$ cat config.mk
export PLATFORM = asap7
export DESIGN_NAME = priority_enc_4_2_equation
export DESIGN_NICKNAME = d
export VERILOG_FILES = /design/src/rtl/priority_enc_4_2_equation.sv
export SDC_FILE = /design/constraint.sdc
export NUM_CORES = 1
export LEC_CHECK = 0
export BUFFER_PORTS_ARGS = -buffer_cell BUFx2_ASAP7_75t_R
export CORE_AREA = 1 1 5.1 5.3
export CORNER = BC
export CTS_BUF_LIST = BUFx8_ASAP7_75t_R BUFx16f_ASAP7_75t_R
export DETAILED_ROUTE_END_ITERATION = 8
export DIE_AREA = 0 0 6.1 6.3
export PLACE_DENSITY = 0.41
export RECOVER_POWER = 100
export SYNTH_ARGS = -nofsm -noshare
export SYNTH_HDL_FRONTEND = slang
export SYNTH_SLANG_ARGS = --single-unit
$ cat constraint.sdc
# times in ps, capacitances in fF
create_clock -name i_clk -period 170 [get_ports i_clk]
set_input_delay 17 -clock i_clk [delete_from_list [all_inputs] [get_ports i_clk]]
set_output_delay 17 -clock i_clk [all_outputs]
set_load 5 [all_outputs]
$ cat src/rtl/priority_enc_4_2_equation.sv
// 4:2 priority encoder built from sum-of-products equations, with valid and
// contention flags and an optional output register stage.
module priority_enc_4_2_equation #(
    parameter int OUT_REG      = 1,
    parameter int MSB_PRIORITY = 1
) (
    input  logic       i_clk,
    input  logic       i_rst,
    input  logic [3:0] i_code,
    output logic [1:0] o_code,
    output logic       o_valid,
    output logic       o_multi
);

    logic [1:0] code_d;
    logic       valid_d;
    logic       multi_d;

    logic c0, c1, c2, c3;
    assign c0 = i_code[0];
    assign c1 = i_code[1];
    assign c2 = i_code[2];
    assign c3 = i_code[3];

    // Each equation is written so that an all-zero request vector yields 00.
    generate
        if (MSB_PRIORITY != 0) begin : g_msb_first
            assign code_d[1] = c3 | c2;
            assign code_d[0] = c3 | (~c2 & c1);
        end else begin : g_lsb_first
            assign code_d[1] = (~c0 & ~c1 & c2) | (~c0 & ~c1 & c3);
            assign code_d[0] = (~c0 & c1) | (~c0 & ~c2 & c3);
        end
    endgenerate

    assign valid_d = c0 | c1 | c2 | c3;

    // Any pair of set bits means at least two requests are competing.
    assign multi_d = (c0 & c1) | (c0 & c2) | (c0 & c3)
                   | (c1 & c2) | (c1 & c3) | (c2 & c3);

    generate
        if (OUT_REG != 0) begin : g_reg
            logic [1:0] code_q;
            logic       valid_q;
            logic       multi_q;

            // All three outputs share one register stage so none can lag.
            always_ff @(posedge i_clk) begin
                if (i_rst) begin
                    code_q  <= 2'b00;
                    valid_q <= 1'b0;
                    multi_q <= 1'b0;
                end else begin
                    code_q  <= code_d;
                    valid_q <= valid_d;
                    multi_q <= multi_d;
                end
            end

            assign o_code  = code_q;
            assign o_valid = valid_q;
            assign o_multi = multi_q;
        end else begin : g_comb
            assign o_code  = code_d;
            assign o_valid = valid_d;
            assign o_multi = multi_d;
        end
    endgenerate

endmodule

Word-level counts from Yosys, hierarchy flattened
Index checks and enable logic that the tools add are counted.
{"block": "op_classes", "n_bitwise": 18}
{"cell": "1-bit OR", "count": 10}
{"cell": "1-bit AND", "count": 7}
{"cell": "1-bit inverter", "count": 1}
{"block": "word_totals", "ff_bits": 4, "word_cells": 21, "in_bits": 6, "output_inout_bits": 4}

Longest topological paths before layout
Gate-level depths: netlist of the first run.
{"block": "depth", "ltp_word": 6, "depth_mapped": 3, "depth_no_buf": 3}

Least setup slack after synthesis of the first run
Ideal clock, no wire load.
{"block": "synth_path", "kind": "input to register", "startpoint": "in i_code[3]", "endpoint": "reg g_reg.multi_q (netlist: o_multi)", "arrival_ps": 62.8, "path_stages": 2, "required_time_ps": 159.9, "n_path_buf": 0, "setup_time_ps": 10.1, "path_slack_ps": 97.1, "path_cell_list": "OR3x1 > OA211x2"}
{"block": "synth_between", "elab_chain_len": 5, "elab_cells_between_ends": 7, "cone_classes": "bitwise (7)"}
{"item": "start, declared", "line_no": "9", "source": "input logic [3:0] i_code,"}
{"item": "1-bit AND", "line_no": "39", "source": "assign multi_d = (c0 & c1) | (c0 & c2) | (c0 & c3)"}
{"item": "1-bit OR", "line_no": "39"}
{"item": "1-bit OR (2 in a row)", "line_no": "40", "source": "| (c1 & c2) | (c1 & c3) | (c2 & c3);"}
{"item": "1-bit OR (*)", "line_no": "40"}
{"item": "end signal, assigned", "line_no": "57", "source": "multi_q <= multi_d;"}
{"item": "end, declared", "line_no": "46", "source": "logic multi_q;"}
Every way passes the cells marked *; elsewhere a longest branch is shown, timed or not.
A chain may end at the register's enable or synchronous reset.

Final worst setup path of the first run
{"block": "layout_path", "startpoint": "reg g_reg.valid_q (netlist: o_valid)", "endpoint": "out o_valid"}
{"item": "start, declared", "line_no": "45", "source": "logic valid_q;"}
{"item": "start signal, assigned", "line_no": "56", "source": "valid_q <= valid_d;"}
{"item": "end, declared", "line_no": "11", "source": "output logic o_valid,"}
No word-level cell between the ends.

==> results.json, run 1 <==
{
  "status": "complete, no violations",
  "worstMarginPinSlew_ps": 19.03,
  "cts_root_buf": "BUFx8",
  "drtAntennaViolNets": 0,
  "endpoint_kind": "output pin",
  "wl_um": 34,
  "worstPathMaxFanout": 1,
  "die_x_um": 6.100,
  "ctsHtreeMaxLevel": 1,
  "whs_ps": 3.246,
  "grt-ovfl-total": 0,
  "drc": 0,
  "synth_area_um2": 2.143,
  "clk_pin_slew_worst_paths_ps": 6,
  "finalCritPeriodShare_pct": 62.84,
  "syn_area_per_cell_um2": 0.1261,
  "antenna_cells": 0,
  "cts_tree": "built",
  "synth_area_leaders": "DFFHQNx1 (54%), INVx1 (12%), OA21x2 (9.5%), MAJx2 (6.1%), OA211x2 (5.4%)",
  "synth_seq_cells": 4,
  "hold_depth": 2,
  "final_cells": 59,
  "dp_slack_ps": 79.63,
  "num_rows": 15,
  "cp_data_required_time_ps": 153,
  "finalCriticalPeriod_ps": 106.8,
  "cts_made_buffers": 3,
  "drt_pass1_iterations": 2,
  "slew_headroom_pct": 94.05,
  "start_util_pct": 13.07,
  "fillers": 95,
  "drtIter0Drc": 12,
  "dpl_cell_area_um2": 3.674,
  "fin_tns_setup_ps": 0,
  "vias_per_cell": 2.542,
  "die_area_um2": 38.43,
  "ctsResizeCount": 0,
  "slew_viol_final": 0,
  "final_layout_size_suffix_gt1_share_pct": 58.62,
  "hp-class": "in2reg",
  "yosys.area.top_type_share_pct": 54.42,
  "ys_seq_area_share_pct": 54.42,
  "syn_nets": 23,
  "chipHeight_um": 6.300,
  "rsz0062_at_grt": "false",
  "power_density_nw_per_um2": 35780,
  "gp_congestion": 0.4672,
  "synth_warnings": 1,
  "startpoint_type": "register",
  "clock-sinks": 4,
  "finish.utilization_pct": 25.60,
  "grt_usage_pct": 1.346,
  "final_cell_mix": "BUFx2 (9), INVx1 (6), DFFHQNx1 (4), BUFx8 (3), OA21x2 (2)",
  "dp_cells": 56,
  "final_nets": 37,
  "clock.fmax_mhz": 9361,
  "cts_setup_buffers": 0,
  "totalPowerFinal_mw": 0.1502,
  "cap_violations": 0,
  "peakVddDrop_mv": 5.876,
  "yosysTopAreaCell": "DFFHQNx1",
  "final_common_cell": "BUFx2",
  "hold_buffers": 0,
  "via_count": 150,
  "grt_pass1_wl_um": 54,
  "clock_path_buffers": 2,
  "core_um2": 16.40,
  "io_pins": 10,
  "setup_viol": 0,
  "syn_to_final_growth_pct": 95.94,
  "worst_slack_ps": 63.17,
  "grt_start_max_net_pins": 5,
  "routedWlPerCell_um": 0.5763,
  "grt_pass1_vias": 175,
  "syn_inst": 17,
  "leakagePower_nw": 2.079,
  "crit_arrival_ps": 90,
  "synthDistinctLibCells": 8,
  "stdcell_area_um2": 4.199,
  "criticalPathCategory": "reg2out",
  "hold_violations": 0,
  "io_buffers": 9
}
==> state kept, by name (all words and copies together), names as in the netlist <==
name and cells:
o_multi 1, o_code 2, o_valid 1
==> cell type report <==
cell class | count | area (um^2) | area share, %
clock buffers | 3 | 0.5249 | 12.50
inverters | 6 | 0.2624 | 6.250
multi-input cells | 7 | 0.7144 | 17.01
flip-flops and latches | 4 | 1.166 | 27.78
well taps | 30 | 0.8748 | 20.83
repair buffers | 9 | 0.6561 | 15.63
==> routing by layer <==
| layer | wire (um) | share of wire [%] | vias to the layer above | track usage [%] |
|---|---|---|---|---|
| M6 | 0 | 0 | 0 | 0 |
| M3 | 9 | 26 | 16 | 1.058 |
| M2 | 13 | 38 | 55 | 2.047 |
| M5 | 2 | 5.9 | 0 | 2.612 |
| M7 | 0 | 0 | - | 0 |
| M1 | - | - | 76 | - |
| M4 | 9 | 26 | 3 | 1.491 |
==> power by group <==
part | total (mW) | internal (mW) | switching (mW)
logic | 0.0169 | 0.00818 | 0.00872
clock network | 0.0951 | 0.0792 | 0.0159
registers | 0.0383 | 0.0376 | 0.000656
==> cell usage after synthesis <==
| library cell | count |
|---|---|
| INVx1 | 6 |
| AND2x2 | 1 |
| OR3x1 | 1 |
| OA211x2 | 1 |
| MAJx2 | 1 |
| AO21x1 | 1 |
| OA21x2 | 2 |
| DFFHQNx1 | 4 |
==> worst max-delay path, cell delays in order, from the launching register on <==
cell and delay (ps):
DFFHQNx1 34, INVx1 6, BUFx2 19
==> logic make-up after synthesis <==
logic type      synth area share [%]
flops                          54.42
simple gates                   8.163
compound gates                 19.05
buf+inv                        12.24
fa+ha+maj                      6.122
==> worst paths after layout <==
kind / from / endpoint
hold / removal: i_code[0] / o_valid$_SDFF_PP0_
setup / recovery: o_valid$_SDFF_PP0_ / o_valid
Power figures use the tool's default switching activity.
==> run 2: changes to the inputs <==
==> constraint.sdc (replaced) <==
# times in ps, capacitances in fF
create_clock -name i_clk -period 105 [get_ports i_clk]
set_input_delay 10.5 -clock i_clk [delete_from_list [all_inputs] [get_ports i_clk]]
set_output_delay 10.5 -clock i_clk [all_outputs]
set_load 5 [all_outputs]
==> run 2 against run 1 <==
Net effect: sequential cell count unchanged; critical endpoint is now o_code[0]; worst hold slack lost 3.0 ps; non-clock buffer count increased by 1; cell area up 1.7%; utilization grew 0.44 points; largest cell class unchanged; power up 63%; count of clock-buffer cells in the layout did not move.
==> results.json, run 2 (synthesized netlist as in run 1, its figures left out) <==
{
  "dp_cells": 56,
  "ctsResizeCount": 0,
  "chipHeight_um": 6.300,
  "slew_headroom_pct": 93.95,
  "cap_violations": 0,
  "start_util_pct": 13.07,
  "endpoint_kind": "output pin",
  "final_nets": 38,
  "drtAntennaViolNets": 0,
  "via_count": 172,
  "status": "complete, no violations",
  "vias_per_cell": 2.867,
  "clk_pin_slew_worst_paths_ps": 6,
  "finish.utilization_pct": 26.04,
  "max_stage_delay_ps": 34,
  "hp-class": "in2reg",
  "slew_viol_final": 0,
  "cts_made_buffers": 3,
  "grt_pass1_vias": 184,
  "finalCriticalPeriod_ps": 100.5,
  "leakagePower_nw": 2.123,
  "grt_usage_pct": 1.539,
  "setup_viol": 0,
  "largest_register_ffs": 2,
  "register_area_um2": 1.166,
  "ctsHtreeMaxLevel": 1,
  "peakVddDrop_mv": 8.255,
  "criticalPathCategory": "reg2out",
  "wl_um": 37,
  "startpoint_type": "register",
  "multi_input_area_um2": 0.7144,
  "hold_violations": 0,
  "grt_pass1_wl_um": 61,
  "clock_path_buffers": 2,
  "io_buffers": 9,
  "finalCritPeriodShare_pct": 95.71,
  "cp_top_family": "flip-flops",
  "final_cell_mix": "BUFx2 (10), INVx1 (6), DFFHQNx1 (4), BUFx8 (3), OA21x2 (2)",
  "grt-ovfl-total": 0,
  "routedWlPerCell_um": 0.6167,
  "core_um2": 16.40,
  "drt_pass1_iterations": 1,
  "fin_tns_setup_ps": 0,
  "cp_num_buf_inv": 2,
  "syn_to_final_growth_pct": 99.34,
  "power_density_nw_per_um2": 57190,
  "worstMarginPinSlew_ps": 19.37,
  "die_area_um2": 38.43,
  "cts_root_buf": "BUFx8",
  "drc": 0,
  "crit_path_cell_trace": "INVx1 > BUFx2",
  "fillers": 82,
  "whs_ps": 0.2838,
  "grt_start_max_net_pins": 5,
  "cts_tree": "built",
  "worstPathMaxFanout": 1,
  "gp_congestion": 0.4668,
  "rsz0062_at_grt": "false",
  "final_layout_size_suffix_gt1_share_pct": 60.00,
  "cp_data_required_time_ps": 95,
  "io_pins": 10,
  "antenna_cells": 0,
  "clock-sinks": 4,
  "num_rows": 15,
  "die_x_um": 6.100,
  "drtIter0Drc": 0,
  "crit_arrival_ps": 90,
  "final_common_cell": "BUFx2",
  "clock.fmax_mhz": 9950,
  "cpMaxStageDelayCell": "DFFHQNx1",
  "final_cells": 60
}
==> run 2: layer usage <==
layer / wire (um) / track usage, % / up-vias
M7: 0 / 0 / -
M6: 0 / 0 / 0
M5: 4 / 2.612 / 0
M4: 10 / 1.835 / 6
M3: 9 / 1.221 / 13
M2: 14 / 2.559 / 74
M1: - / - / 79
==> run 2: repair_timing <==
item / 4_1_cts / 5_1_grt
setup buffers: 0 / 0
hold buffers: 1 / 0
hold endpoints to repair: 1 / 0
==> run 2: worst paths after layout <==
kind | cells after the start | end | slack (ps) | startpoint
min | 2 | o_code[1]$_SDFF_PP0_ | 0.3 | i_code[2]
max | 2 | o_code[0] | 5 | o_code[0]$_SDFF_PP0_
==> run 2: stage by stage <==
stage | power [mW] | worst slack, ps | instance area, um^2
after global placement | 0.09041 | 21.88 | 3.674
final | 0.2443 | 4.501 | 4.272
after detailed placement | 0.09065 | 21.02 | 3.674
after CTS | 0.2461 | 4.086 | 4.272
after global routing | 0.2497 | 1.911 | 4.272
after floorplan | 0.07930 | 38.64 | 2.143
==> run 2: area by class of cell <==
| class | instances | area share, % |
|---|---|---|
| inverter | 6 | 6.143 |
| clock buffer | 3 | 12.29 |
| tap | 30 | 20.48 |
| multi-input combinational | 7 | 16.72 |
| timing repair buffer | 10 | 17.06 |
| sequential | 4 | 27.30 |
==> run 2: where the power goes <==
group | switching [mW] | internal, mW | leakage [nW]
Combinational | 0.0145 | 0.0139 | 1.04
Sequential | 0.00107 | 0.0609 | 0.622
Clock | 0.0258 | 0.128 | 0.457
==> run 3: changes to the inputs <==
--- a/config.mk
+++ b/config.mk
@@ -5,13 +5,14 @@
 export SDC_FILE = /design/constraint.sdc
 export NUM_CORES = 1
 export LEC_CHECK = 0
+export ABC_AREA = 1
 export BUFFER_PORTS_ARGS = -buffer_cell BUFx2_ASAP7_75t_R
 export CORE_AREA = 1 1 5.1 5.3
 export CORNER = BC
 export CTS_BUF_LIST = BUFx8_ASAP7_75t_R BUFx16f_ASAP7_75t_R
 export DETAILED_ROUTE_END_ITERATION = 8
 export DIE_AREA = 0 0 6.1 6.3
-export PLACE_DENSITY = 0.41
+export PLACE_DENSITY = 0.44
 export RECOVER_POWER = 100
 export SYNTH_ARGS = -nofsm -noshare
 export SYNTH_HDL_FRONTEND = slang
==> run 3 against run 2 <==
Net effect: clock power barely moved; via count rose by 1.7%; first-iteration DRC count rose by 1; count of clock-buffer cells in the layout did not move; sequential share of layout area fell by 3.2 points; combinational power rose by 19%; critical path type unchanged; critical endpoint is now o_code[1].
==> results.json, run 3 <==
{
  "synth-xor-area-share_pct": 0,
  "drt_pass1_iterations": 2,
  "worstMarginPinSlew_ps": 28.80,
  "grt-ovfl-total": 0,
  "syn_to_final_growth_pct": 76.60,
  "chipHeight_um": 6.300,
  "wl_um": 39,
  "cellInternalPower_mw": 0.2040,
  "startpoint_type": "register",
  "seqPwrFrac_pct": 24.7,
  "yosys.area_share.simple_pct": 25.53,
  "dr_wl_m4_um": 9,
  "synth_area_um2": 2.741,
  "synth_warnings": 1,
  "final_layout_size_suffix_gt1_share_pct": 64.71,
  "grt_start_max_net_pins": 5,
  "syn_nets": 27,
  "cap_violations": 0,
  "cp_data_required_time_ps": 95,
  "max_stage_delay_ps": 34,
  "slew_viol_final": 0,
  "start_util_pct": 16.71,
  "num_rows": 15,
  "final_cell_mix": "BUFx2 (10), INVx1 (5), DFFHQNx1 (4), BUFx8 (3), OA21x2 (2)",
  "ctsHtreeMaxLevel": 1,
  "io_pins": 10,
  "cts_root_buf": "BUFx8",
  "clk_pin_slew_worst_paths_ps": 6,
  "final_common_cell": "BUFx2",
  "final_nets": 42,
  "dp_slack_ps": 30.46,
  "ys_seq_area_share_pct": 42.55,
  "synth_comb_area_leader": "simple AND/OR/NAND/NOR gates",
  "routedWlPerCell_um": 0.6094,
  "drtIter0Drc": 1,
  "p_sw_mw": 0.04624,
  "pwr-share-comb_pct": 13.5,
  "largest_register_ffs": 2,
  "yosys.area.top_type_share_pct": 42.55,
  "netlist_top_cells_count": "DFFHQNx1 (4), INVx1 (4), INVx3 (2), OA21x2 (2)",
  "cts_made_buffers": 3,
  "totalPowerFinal_mw": 0.2503,
  "grt_usage_pct": 1.712,
  "drtAntennaViolNets": 0,
  "die_area_um2": 38.43,
  "finish.utilization_pct": 29.51,
  "synthAdderAreaFrac_pct": 0,
  "syn_inst": 21,
  "clock-sinks": 4,
  "cts_tree": "built",
  "cts_setup_buffers": 0,
  "synth_seq_cells": 4,
  "grt_pass1_wl_um": 71,
  "hold_depth": 2,
  "fillers": 92,
  "finalCritPeriodShare_pct": 95.86,
  "m3_length_um": 12,
  "synthDistinctLibCells": 13,
  "synth_compound_area_share_pct": 18.09,
  "dp_hpwl_um": 36.40,
  "crit_arrival_ps": 90,
  "status": "complete, no violations",
  "min_to": "o_code[0]$_SDFF_PP0_",
  "gp_congestion": 0.4736,
  "hp-class": "in2reg",
  "vias_per_cell": 2.734,
  "power_density_nw_per_um2": 51700,
  "slew_headroom_pct": 91.00,
  "hold_violations": 0,
  "ys_async_sr_fraction_pct": 0,
  "core_um2": 16.40,
  "leakagePower_nw": 2.548,
  "synth_flop_cell": "DFFHQNx1",
  "drc": 0,
  "clock.fmax_mhz": 9935,
  "crit_path_cell_trace": "INVx1 > BUFx2",
  "yosysTopAreaCell": "DFFHQNx1",
  "hp-start": "i_code[3]",
  "peakVddDrop_mv": 9.439,
  "rsz0062_at_grt": "false",
  "io_buffers": 9,
  "synth_area_leaders": "DFFHQNx1 (43%), OA21x2 (7.4%), AOI211x1 (6.4%), INVx1 (6.4%), AND2x4 (5.3%)",
  "setup_viol": 0,
  "fin_tns_setup_ps": 0,
  "clockPowerShare_pct": 61.7,
  "finalCriticalPeriod_ps": 100.7,
  "via_count": 175,
  "antenna_cells": 0,
  "die_x_um": 6.100,
  "cpMaxStageDelayCell": "DFFHQNx1",
  "clock_path_buffers": 2,
  "criticalPathCategory": "reg2out",
  "worst_slack_ps": 4.343,
  "worstPathMaxFanout": 1,
  "switching_share_pct": 18.48,
  "cp_num_buf_inv": 2,
  "cp_top_family": "flip-flops",
  "syn_area_per_cell_um2": 0.1305,
  "routedLengthm2_um": 13,
  "endpoint_kind": "output pin",
  "grt_pass1_vias": 190
}
[run 3: power by group through the flow]
stage	combinational [mW]	clock (mW)	sequential [mW]
after floorplan	0.0216	0	0.0627
after global placement	0.0339	0	0.0628
after detailed placement	0.0341	0	0.0629
after CTS	0.0349	0.156	0.0620
after global routing	0.0354	0.160	0.0620
final	0.0338	0.154	0.0619
[run 3: timing repair]
action / CTS / global route
hold buffers: 1 / 0
endpoints found under the setup margin: 0 / 0
resized for setup: 0 / 0
hold endpoints to repair: 4 / 0
[run 3: cell families (layout without fill, tap and decap cells)]
| family | after synthesis | in the layout |
|---|---|---|
| DFF | 4 | 4 |
| AOI/OAI and AO/OA | 4 | 4 |
| and+or+nand+nor | 6 | 6 |
| buffers and inverters | 7 | 20 |
[run 3: layer usage]
layer	up-vias	GRT usage, %	share of wire (%)
M4	4	1.950	23
M6	0	0	0
M7	-	0	0
M5	0	2.829	10
M2	72	2.456	33
M3	12	1.790	31
M1	87	-	-
[run 3: layout make-up]
cell class / count / area (um^2) / area share [%]
Timing Repair Buffer: 10 / 0.7290 / 15.06
Multi-Input combinational cell: 10 / 1.196 / 24.70
Sequential cell: 4 / 1.166 / 24.10
Tap cell: 30 / 0.8748 / 18.07
Inverter: 7 / 0.3499 / 7.229
Clock buffer: 3 / 0.5249 / 10.84
[run 3: how the worst max path moves through the flow]
stage,start,endpoint,cells after the start
6_report,o_code[1]$_SDFF_PP0_,o_code[1],2
5_1_grt,o_code[1]$_SDFF_PP0_,o_code[1],2
2_1_floorplan,o_code[0]$_SDFF_PP0_,o_code[0],1
4_1_cts,o_code[1]$_SDFF_PP0_,o_code[1],2
3_5_place_dp,i_code[1],o_multi$_SDFF_PP0_,5
3_3_place_gp,i_code[1],o_multi$_SDFF_PP0_,5
[run 3: per-stage QoR]
stage / cells / hold slack [ps] / instance area, um^2
after floorplan: 21 / 14.74 / 2.741
after global placement: 60 / 29.54 / 4.272
after detailed placement: 60 / 29.61 / 4.272
after CTS: 64 / 0.3119 / 4.870
after global routing: 64 / 0.3564 / 4.841
final: 64 / 0.01731 / 4.841
